**src/rtl/arm7tdmi_mem_arbiter.sv**
```systemverilog
// Shares one burst-capable memory port between the IC refill master and the core data port.
// DP has fixed priority; IC is forced through after STARVE_LIMIT consecutive DP wins while it waits.
module arm7tdmi_mem_arbiter #(
  parameter int unsigned ADDR_WIDTH   = 32,
  parameter int unsigned STARVE_LIMIT = 4
) (
  input  logic                  clk,
  input  logic                  rst_n,
  input  logic [ADDR_WIDTH-1:0] ic_addr,
  input  logic                  ic_req,
  input  logic [2:0]            ic_burst_len,
  output logic [31:0]           ic_data,
  output logic                  ic_valid,
  output logic                  ic_ready,
  input  logic [ADDR_WIDTH-1:0] dp_addr,
  input  logic                  dp_req,
  input  logic                  dp_we,
  input  logic [31:0]           dp_wdata,
  input  logic [2:0]            dp_burst_len,
  output logic [31:0]           dp_data,
  output logic                  dp_valid,
  output logic                  dp_ready,
  output logic [ADDR_WIDTH-1:0] mem_addr,
  output logic                  mem_req,
  output logic                  mem_we,
  output logic [31:0]           mem_wdata,
  output logic [2:0]            mem_burst_len,
  input  logic [31:0]           mem_data,
  input  logic                  mem_valid,
  input  logic                  mem_ready,
  output logic [31:0]           ic_grants,
  output logic [31:0]           dp_grants
);

  localparam int unsigned DATA_W   = 32;
  localparam int unsigned LEN_W    = 3;
  localparam int unsigned STARVE_W = 4;
  localparam int unsigned CNT_W    = 32;
  localparam logic [STARVE_W-1:0] STARVE_MAX = STARVE_W'(STARVE_LIMIT);

  typedef enum logic [1:0] {IDLE, ISSUE, BURST, TURN} state_t;

  state_t                state_q, state_d;
  logic                  owner_dp_q, owner_dp_d;
  logic [LEN_W-1:0]      len_q, len_d;
  logic [LEN_W-1:0]      beat_q, beat_d;
  logic [STARVE_W-1:0]   starve_q, starve_d;
  logic [DATA_W-1:0]     ic_hold_q, ic_hold_d;
  logic [DATA_W-1:0]     dp_hold_q, dp_hold_d;
  logic [ADDR_WIDTH-1:0] mem_addr_d;
  logic                  mem_req_d;
  logic                  mem_we_d;
  logic [DATA_W-1:0]     mem_wdata_d;
  logic [LEN_W-1:0]      mem_burst_len_d;
  logic                  ic_ready_d, dp_ready_d;
  logic [CNT_W-1:0]      ic_grants_d, dp_grants_d;
  logic                  dp_win;
  logic                  beat_valid;

  assign dp_win     = dp_req && !(ic_req && (starve_q == STARVE_MAX));
  assign beat_valid = (state_q == BURST) && mem_valid;

  // Beats are steered to the owner in the same cycle; the last beat is held afterwards.
  assign ic_valid = beat_valid && !owner_dp_q;
  assign dp_valid = beat_valid && owner_dp_q;
  assign ic_data  = ic_valid ? mem_data : ic_hold_q;
  assign dp_data  = dp_valid ? mem_data : dp_hold_q;

  // Next-state and registered-output logic
  always_comb begin
    state_d         = state_q;
    owner_dp_d      = owner_dp_q;
    len_d           = len_q;
    beat_d          = beat_q;
    starve_d        = starve_q;
    ic_hold_d       = ic_hold_q;
    dp_hold_d       = dp_hold_q;
    mem_addr_d      = mem_addr;
    mem_req_d       = mem_req;
    mem_we_d        = mem_we;
    mem_wdata_d     = mem_wdata;
    mem_burst_len_d = mem_burst_len;
    ic_ready_d      = ic_ready;
    dp_ready_d      = dp_ready;
    ic_grants_d     = ic_grants;
    dp_grants_d     = dp_grants;

    unique case (state_q)
      IDLE: begin
        if (!ic_req) starve_d = '0;
        if (ic_req || dp_req) begin
          state_d    = ISSUE;
          owner_dp_d = dp_win;
          mem_req_d  = 1'b1;
          ic_ready_d = 1'b0;
          dp_ready_d = 1'b0;
          if (dp_win) begin
            // Writes are always a single beat regardless of dp_burst_len
            len_d       = dp_we ? LEN_W'(0) : dp_burst_len;
            mem_addr_d  = dp_addr;
            mem_we_d    = dp_we;
            mem_wdata_d = dp_wdata;
            dp_grants_d = (dp_grants == '1) ? dp_grants : dp_grants + CNT_W'(1);
            if (ic_req && (starve_q < STARVE_MAX)) starve_d = starve_q + STARVE_W'(1);
          end else begin
            len_d       = ic_burst_len;
            mem_addr_d  = ic_addr;
            mem_we_d    = 1'b0;
            mem_wdata_d = '0;
            ic_grants_d = (ic_grants == '1) ? ic_grants : ic_grants + CNT_W'(1);
            starve_d    = '0;
          end
          mem_burst_len_d = dp_win ? (dp_we ? LEN_W'(0) : dp_burst_len) : ic_burst_len;
        end
      end
      ISSUE: begin
        if (mem_ready) begin
          state_d         = BURST;
          beat_d          = '0;
          mem_req_d       = 1'b0;
          mem_we_d        = 1'b0;
          mem_addr_d      = '0;
          mem_wdata_d     = '0;
          mem_burst_len_d = '0;
        end
      end
      BURST: begin
        if (mem_valid) begin
          beat_d = beat_q + LEN_W'(1);
          if (owner_dp_q) dp_hold_d = mem_data;
          else            ic_hold_d = mem_data;
          if (beat_q == len_q) state_d = TURN;
        end
      end
      TURN: begin
        state_d    = IDLE;
        ic_ready_d = 1'b1;
        dp_ready_d = 1'b1;
      end
      default: state_d = IDLE;
    endcase
  end

  // State and output registers
  always_ff @(posedge clk or negedge rst_n) begin
    if (!rst_n) begin
      state_q       <= IDLE;
      owner_dp_q    <= 1'b0;
      len_q         <= '0;
      beat_q        <= '0;
      starve_q      <= '0;
      ic_hold_q     <= '0;
      dp_hold_q     <= '0;
      mem_addr      <= '0;
      mem_req       <= 1'b0;
      mem_we        <= 1'b0;
      mem_wdata     <= '0;
      mem_burst_len <= '0;
      ic_ready      <= 1'b1;
      dp_ready      <= 1'b1;
      ic_grants     <= '0;
      dp_grants     <= '0;
    end else begin
      state_q       <= state_d;
      owner_dp_q    <= owner_dp_d;
      len_q         <= len_d;
      beat_q        <= beat_d;
      starve_q      <= starve_d;
      ic_hold_q     <= ic_hold_d;
      dp_hold_q     <= dp_hold_d;
      mem_addr      <= mem_addr_d;
      mem_req       <= mem_req_d;
      mem_we        <= mem_we_d;
      mem_wdata     <= mem_wdata_d;
      mem_burst_len <= mem_burst_len_d;
      ic_ready      <= ic_ready_d;
      dp_ready      <= dp_ready_d;
      ic_grants     <= ic_grants_d;
      dp_grants     <= dp_grants_d;
    end
  end

endmodule

```
**config.mk**
```make
export PLATFORM = asap7
export DESIGN_NAME = arm7tdmi_mem_arbiter
export DESIGN_NICKNAME = d
export VERILOG_FILES = /design/src/rtl/arm7tdmi_mem_arbiter.sv
export SDC_FILE = /design/constraint.sdc
export NUM_CORES = 1
export LEC_CHECK = 0
export BUFFER_PORTS_ARGS = -buffer_cell BUFx4_ASAP7_75t_R
export CORE_MARGIN = 0.75
export CORE_UTILIZATION = 46
export CORNER = BC
export CTS_CLUSTER_DIAMETER = 30
export CTS_CLUSTER_SIZE = 12
export DETAILED_ROUTE_END_ITERATION = 7
export MAX_ROUTING_LAYER = M5
export PLACE_DENSITY = 0.71
export SYNTH_ARGS = -nofsm -noshare
export SYNTH_HDL_FRONTEND = slang
export SYNTH_SLANG_ARGS = --single-unit
```
**constraint.sdc**
```tcl
# times in ps, capacitances in fF
create_clock -name clk -period 260 [get_ports clk]
set_input_delay 39 -clock clk [delete_from_list [all_inputs] [get_ports clk]]
set_output_delay 39 -clock clk [all_outputs]
set_load 1 [all_outputs]
```
# Yosys cells after proc, flatten, opt, wreduce, memory -nomap -nowiden
# Cells that the tools add are included.
[classes]
n_addsub = 4
multipliers = 0
div_mod_pow = 0
n_lt_le_gt_ge = 1
n_eq_ne = 11
shifts = 0
mux = 33
n_bitwise = 4
reduce_logical = 22
[op_table]
columns = ["operator", "n"]
rows = [
  ["$mux 32", 7],
  ["$pmux 32 s2", 2],
  ["$add 32x1->32 const B", 2],
  ["$eq 32x32->1 const B", 2],
  ["$mux 4", 4],
  ["$mux 3", 5],
  ["$pmux 3 s2", 2],
  ["$reduce_and 3->1", 4],
  ["$reduce_and 4->1", 3],
  ["$mux 2", 4],
  ["$pmux 2 s4", 1],
  ["$logic_and 1x1->1", 6],
  ["$ne 2x2->1 const B", 3],
  ["$pmux 1 s2", 3],
  ["$reduce_bool 2->1", 3],
  ["$mux 1", 5],
  ["$add 4x1->4 const B", 1],
  ["$eq 2x2->1 const B", 2],
  ["$eq 4x3->1 const B", 1],
  ["$lt 4x3->1 const B", 1],
  ["$not 1->1", 4],
  ["$reduce_and 2->1", 2],
  ["$add 3x1->3 const B", 1],
  ["$eq 3x3->1", 1],
  ["other kinds (5)", 6],
]
[totals]
reg_bits = 211
latchBits = 0
ram_bits = 0
rom_bits = 0
input_bits = 141
out_inout_bits = 201
word_cells = 90
mem_count = 0

# Longest topological paths before layout
# Gate-level depths: netlist of the first run.
[logic_depth]
word_depth = 7
depth_mapped = 8
mapped_depth_nobuf = 6

# Worst setup path after synthesis of the first run
# No wires, ideal clock.
[synth_path]
path_type = "register to register"
startpoint = "reg ic_grants[0]"
endpoint = "reg ic_grants[27]"
arrival_time_ps = 228.2
required_time_ps = 244.8
path_slack_ps = 16.6
path_stages_with_launch = 8
path_buffers = 1
synth_period_minus_slack_ps = 243.4
path_cell_list = "DFFASRHQNx1 OR4x2 OR3x1 OR4x1 OR3x1 BUFx6f OR4x1 XNOR2x1"
[synth_via]
elab_chain_cells = 3
[synth_rtl]
columns = ["element", "line_no", "source"]
rows = [
  ["from (decl)", "31", "output logic [31:0] ic_grants,"],
  ["from (signal assigned)", "178", "ic_grants <= ic_grants_d;"],
  ["branches (longest 3 deep; another with $add 32x1->32)", "-", ""],
]
# Several ways; the timed one is not identified.
# A chain may end at the register's enable or synchronous reset.

# Worst setup path after layout of the first run
[layout_path]
startpoint = "reg state_q[0]"
endpoint = "out ic_data[17]"
[layout_via]
elab_chain_cells = 4
[layout_rtl]
columns = ["element", "line_no", "source"]
rows = [
  ["from (decl)", "43", "state_t state_q, state_d;"],
  ["from (signal assigned)", "164", "state_q <= state_d;"],
  ["$eq 2x2->1", "61", "assign beat_valid = (state_q == BURST) && mem_valid;"],
  ["$logic_and 1x1->1", "61", ""],
  ["$logic_and 1x1->1", "64", "assign ic_valid = beat_valid && !owner_dp_q;"],
  ["$mux 32", "66", "assign ic_data = ic_valid ? mem_data : ic_hold_q;"],
  ["to (decl)", "12", "output logic [31:0] ic_data,"],
]
# Every way passes these cells.

==> impl_metrics.py, run 1 <==
metrics = {
    "critical_path": {
        "crit_type": "flip-flop to primary output",
        "crit_chain": "NAND2x1, NOR2x1, AND2x4, BUFx10, NOR2x1, AO21x1, BUFx4",
        "required_ps": 221,
        "end_kind": "primary output",
        "cp.arrival_ps": 240,
        "worst_path_dominant_cell_family": "simple AND/OR/NAND/NOR gates",
        "cp_max_fo": 7,
        "crit_buf_inv": 2,
        "cpMostUsedCell": "NOR2x1",
        "slowest_stage": "DFFASRHQNx1",
        "slowest_delay_ps": 45,
        "worst_setup_path_start_kind": "flip-flop",
    },
    "sta": {
        "fin_crit_ps": 279,
        "fin_skew_ps": 5.57,
        "setup_viol": 64,
        "worst_slack_ps": -19.0,
        "maxSlewViolCount": 0,
        "grt_setup_unrepaired": "true",
        "setup_tns_ps": -1002,
        "hold_viol_final": 0,
        "slew_headroom_pct": 56.6,
        "tightest_slew_ps": 139,
        "fmax_ghz": 3.58,
        "timing.final.crit_share_pct": 107,
    },
    "route": {
        "postRouteAntennaNets": 0,
        "dr.pass1.iters": 5,
        "wl_m4_um": 434,
        "wl_um": 3830,
        "drc": 0,
        "wl_m3_um": 1940,
        "via_count": 12100,
        "wl_per_cell_um": 2.08,
        "m2_length_um": 1230,
        "first_iter_violations": 348,
        "top_layer_used": "M5",
        "vias_per_cell": 6.60,
    },
    "final_layout": {
        "syn_to_final_growth_pct": 55.6,
        "num-fill-cells": 1398,
        "stdcell_area_um2": 215,
        "nNetsFinal": 1849,
        "diodes": 0,
        "postLayoutCoreUtil_pct": 71.9,
        "layout_commonest_cell": "BUFx4",
        "mostFrequentLayoutCells": "BUFx4 (304), BUFx2 (219), DFFASRHQNx1 (211), TIEHIx1 (211), INVx1 (152)",
        "finalNonFillerCells": 1836,
        "drive_gt1_share_pct": 48.2,
    },
    "logic_synthesis": {
        "postSynth.asyncResetShare_pct": 100,
        "synth_area_um2": 138,
        "ys.warnings.count": 1,
        "ys_seq_area_share_pct": 57.8,
        "syn_inst": 857,
        "synth_cell_types": 31,
        "yosys_most_used_dff": "DFFASRHQNx1",
        "synth_seq_cells": 211,
        "syn-mean-instance-area_um2": 0.162,
    },
    "floorplanning": {
        "coreArea_um2": 300,
        "start_util_pct": 46.2,
        "io_pins": 342,
        "num_rows": 64,
        "dieArea_um2": 355,
        "dieHeight_um": 18.9,
        "die-width_um": 18.9,
    },
    "place": {
        "hpwl_um": 2550,
        "routabilityCongestion": 0.646,
        "io_buffers": 341,
        "dp.cells": 1530,
        "post_dp_cell_area_um2": 187,
    },
    "cts": {
        "clkTransAtPathRegs_ps": 13,
        "cts_buffers": 21,
        "htree_levels": 1,
        "cts_tree": "built",
        "clk_latency_ps": 71,
        "cts_sinks": 211,
        "clock_path_buffers": 3,
        "clock-root-buffer": "BUFx4",
    },
    "power_and_ir_drop": {
        "total_power_uw": 5590,
        "powerDensity_nw_per_um2": 25900,
        "p_leak_uw": 0.115,
        "peakVddDrop_mv": 8.20,
    },
    "worst_hold_path": {
        "hold_path.class": "input port to flip-flop",
    },
    "grt": {
        "grt_max_degree": 67,
        "grt_overflow": 0,
        "first_global_vias": 11100,
        "grtUsageTotal_pct": 16.1,
        "grt_pass1_wl_um": 5760,
    },
    "status": {
        "status": "finished with violations",
        "violations": "setup timing",
    },
    "run": {
        "cap_violations": 0,
    },
}
[layer usage]
metal  vias to the layer above  global-route usage (%)
M5                           0                    4.05
M7                           -                       -
M4                         264                    3.27
M3                        1033                    26.1
M2                        6463                    27.2
M6                           0                       -
M1                        4354                       -
[metrics by stage]
step                worst slack, ps  hold WS, ps
CTS                           -16.5      0.00876
global placement               19.1         37.9
global route                  -28.3       0.0192
floorplan                      16.6         13.2
finish                        -19.0         2.71
detailed placement             15.6         38.7
[cell families after synthesis]
group           synth area share [%]
simple gates                    14.1
flops                           57.8
compound gates                  15.7
buf+inv                         7.01
xor+xnor                        5.36
other cells                   0.0316
[where the power goes]
group | total [µW] | internal [µW] | switching, µW
sequential | 1950 | 1720 | 231
combinational | 2900 | 1750 | 1160
clock | 737 | 345 | 392
total | 5590 | 3810 | 1780
[cells in the mapped netlist (9+ instances only)]
library cell	number	share of area (%)
AO222x2	25	3.2
NOR2x1	82	5.2
XNOR2x2	43	5.0
NAND2x1	13	0.82
OA21x2	9	0.66
BUFx2	40	2.1
AO32x1	34	2.9
AND3x1	15	0.95
DFFASRHQNx1	211	58
OAI21x1	16	1.3
OR3x1	28	1.8
INVx1	152	4.8
AND2x2	22	1.4
AO21x1	86	5.4
OR4x1	28	2.1
AO22x1	9	0.85
[worst register-to-register path, delay by kind of cell (launching register included)]
kind | cells | stage delay (ps)
DFF | 1 | 49
xor gates and xnor gates | 1 | 11
and+or+nand+nor | 5 | 175
[worst paths after layout]
kind                                       start               end  slack (ps)  cells after the start
worst max-delay path                  state_q[0]       ic_data[17]         -19                      7
worst min-delay path                 ic_addr[29]      mem_addr[29]           3                      3
worst max register to register      ic_grants[1]     ic_grants[27]          10                      6
worst min register to register  mem_burst_len[0]  mem_burst_len[0]          39                      1
max in group asynchronous                  rst_n     ic_grants[12]         151                      5
min in group asynchronous                  rst_n     ic_grants[26]          12                      4
[flip-flops by register name, indices dropped and copies added, names as in the netlist, 3 cells and up]
| name | count |
|---|---|
| dp_grants | 32 |
| mem_burst_len | 3 |
| ic_hold_q | 32 |
| mem_wdata | 32 |
| ic_grants | 32 |
| len_q | 3 |
| starve_q | 4 |
| mem_addr | 32 |
| dp_hold_q | 32 |
| beat_q | 3 |
[final cells by class]
type / count / area [µm²] / share of cell area [%]
flip-flops and latches: 211 / 80.0 / 37.1
repair buffers: 657 / 61.4 / 28.5
multi-input cells: 454 / 50.9 / 23.6
tie cells: 211 / 9.23 / 4.28
inverters: 152 / 6.65 / 3.09
well taps: 128 / 3.73 / 1.73
clock buffers: 21 / 3.46 / 1.60
clock inverters: 2 / 0.160 / 0.0744
[timing repair]
| action | in CTS | in global routing |
|---|---|---|
| endpoints found under the setup margin | 66 | 65 |
| pin swaps | 4 | 2 |
| setup buffers | 34 | 21 |
| gates cloned | 10 | 1 |
| hold endpoints to repair | 137 | 23 |
| hold buffers | 194 | 23 |
| resized for setup | 59 | 44 |
Power figures use the tool's default switching activity.
==> run 2, diff against run 1 <==
==> constraint.sdc (replaced) <==
# times in ps, capacitances in fF
create_clock -name clk -period 330 [get_ports clk]
set_input_delay 49.5 -clock clk [delete_from_list [all_inputs] [get_ports clk]]
set_output_delay 49.5 -clock clk [all_outputs]
set_load 1 [all_outputs]
==> impl_metrics.py, run 2 (synthesized netlist as in run 1, its figures left out) <==
metrics = {
    "sta": {
        "timing.final.crit_share_pct": 97.0,
        "tightest_slew_ps": 250,
        "hold_viol_final": 0,
        "slew_headroom_pct": 21.8,
        "fin_crit_ps": 320,
        "fmax_ghz": 3.12,
        "setup_viol": 0,
        "maxSlewViolCount": 0,
        "fin_skew_ps": 4.61,
    },
    "critical_path": {
        "worst_setup_path_start_kind": "flip-flop",
        "r2r_slack_ps": 60,
        "cp.arrival_ps": 271,
        "r2r-end": "mem_addr[2]",
        "slowest_stage": "DFFASRHQNx1",
        "cp_max_fo": 31,
        "required_ps": 281,
        "r2r-start": "state_q[1]",
        "rr_worst_depth": 7,
        "crit_chain": "NAND2x1, NOR2x1, AND2x4, BUFx10, NOR2x1, AO21x1, BUFx4",
        "cpMostUsedCell": "NOR2x1",
        "end_kind": "primary output",
        "crit_type": "flip-flop to primary output",
        "slowest_delay_ps": 48,
    },
    "floorplanning": {
        "num_rows": 64,
        "dieArea_um2": 355,
        "start_util_pct": 46.2,
        "dieHeight_um": 18.9,
        "coreArea_um2": 300,
        "die-width_um": 18.9,
        "io_pins": 342,
    },
    "cts": {
        "clkTransAtPathRegs_ps": 12,
        "clock-root-buffer": "BUFx4",
        "cts_buffers": 21,
        "clock_path_buffers": 3,
        "clk_latency_ps": 70,
        "htree_levels": 1,
        "cts_tree": "built",
        "cts_sinks": 211,
    },
    "route": {
        "wl_um": 3410,
        "wl_per_cell_um": 2.06,
        "first_iter_violations": 294,
        "drc": 0,
        "dr.pass1.iters": 5,
        "postRouteAntennaNets": 0,
        "via_count": 11000,
        "vias_per_cell": 6.65,
    },
    "grt": {
        "grtUsageTotal_pct": 14.6,
        "grt_max_degree": 78,
        "grt_overflow": 0,
        "first_global_vias": 10200,
        "grt_pass1_wl_um": 5240,
    },
    "power_and_ir_drop": {
        "power_switching_uw": 1250,
        "p_seq_share_pct": 38.4,
        "p_leak_uw": 0.101,
        "switching_share_pct": 31.6,
        "powerDensity_nw_per_um2": 20000,
        "combPwrFrac_pct": 46.9,
        "total_power_uw": 3960,
        "peakVddDrop_mv": 5.56,
        "p_int_uw": 2710,
        "clock_power_share_pct": 14.7,
    },
    "final_layout": {
        "layout_commonest_cell": "BUFx4",
        "postLayoutCoreUtil_pct": 66.0,
        "diodes": 0,
        "syn_to_final_growth_pct": 42.7,
        "drive_gt1_share_pct": 40.1,
        "mostFrequentLayoutCells": "BUFx4 (344), DFFASRHQNx1 (211), TIEHIx1 (211), INVx1 (152), BUFx2 (121)",
        "nNetsFinal": 1669,
    },
    "place": {
        "io_buffers": 341,
        "routabilityCongestion": 0.665,
        "hpwl_um": 2500,
    },
    "status": {
        "status": "complete, no violations",
    },
    "run": {
        "cap_violations": 0,
    },
    "worst_hold_path": {
        "hold_path.class": "input port to asynchronous set/reset pin",
    },
}
run 2: worst max-delay path: cells and delay by family, from the launching register on:
| kind | cells | cell delay [ps] |
|---|---|---|
| simple gates | 4 | 73 |
| buf+inv | 2 | 48 |
| flops | 1 | 48 |
| compound gates | 1 | 15 |
run 2: metrics by stage:
step                worst slack [ps]  TNS, ps  hold WS (ps)  instance area (µm²)  instances
floorplan                       86.6        0          23.7                  148       1067
detailed placement              59.4        0          38.1                  185       1509
global placement                63.7        0          38.0                  185       1509
finish                          9.99        0          1.69                  198       1656
CTS                            0.134        0        0.0402                  196       1628
global route                  -0.746    -2.78          1.50                  198       1656
run 2: area by class of cell:
class	count	area, µm²
clock buffers	21	3.46
clock inverters	2	0.160
fillers	1558	102
inverters	152	6.65
multi-input cells	452	48.9
flip-flops and latches	211	80.0
well taps	128	3.73
tie cells	211	9.23
repair buffers	479	45.6
run 2: power by group through the flow:
stage	registers, µW	clock network (µW)	logic (µW)
detailed placement	1540	0	1800
CTS	1520	592	1840
global placement	1540	0	1780
finish	1520	581	1860
global route	1530	621	1930
floorplan	1510	0	1020
run 2: worst max path at each step:
stage | startpoint | slack [ps] | cells past startpoint | to
final | state_q[0] | 10 | 7 | ic_data[19]
after global routing | state_q[1] | -0.7 | 6 | dp_data[22]
after CTS | state_q[0] | 0.1 | 7 | ic_data[28]
after detailed placement | mem_valid | 59 | 8 | ic_data[19]
after global placement | mem_valid | 64 | 8 | ic_data[27]
after floorplan | ic_grants[0] | 87 | 7 | ic_grants[27]
run 2: metal layers:
metal,track usage [%],wire length [µm]
M7,-,0
M6,-,0
M5,4.24,241
M4,3.02,342
M3,22.5,1630
M2,25.6,1190
run 2: repair_timing:
| action | 4_1_cts | 5_1_grt |
|---|---|---|
| hold buffers | 96 | 25 |
| hold endpoints to repair | 116 | 30 |
| gates resized for setup | 1 | 1 |
| endpoints found under the setup margin | 24 | 53 |
| setup buffers | 0 | 3 |
| cloned | 0 | 0 |
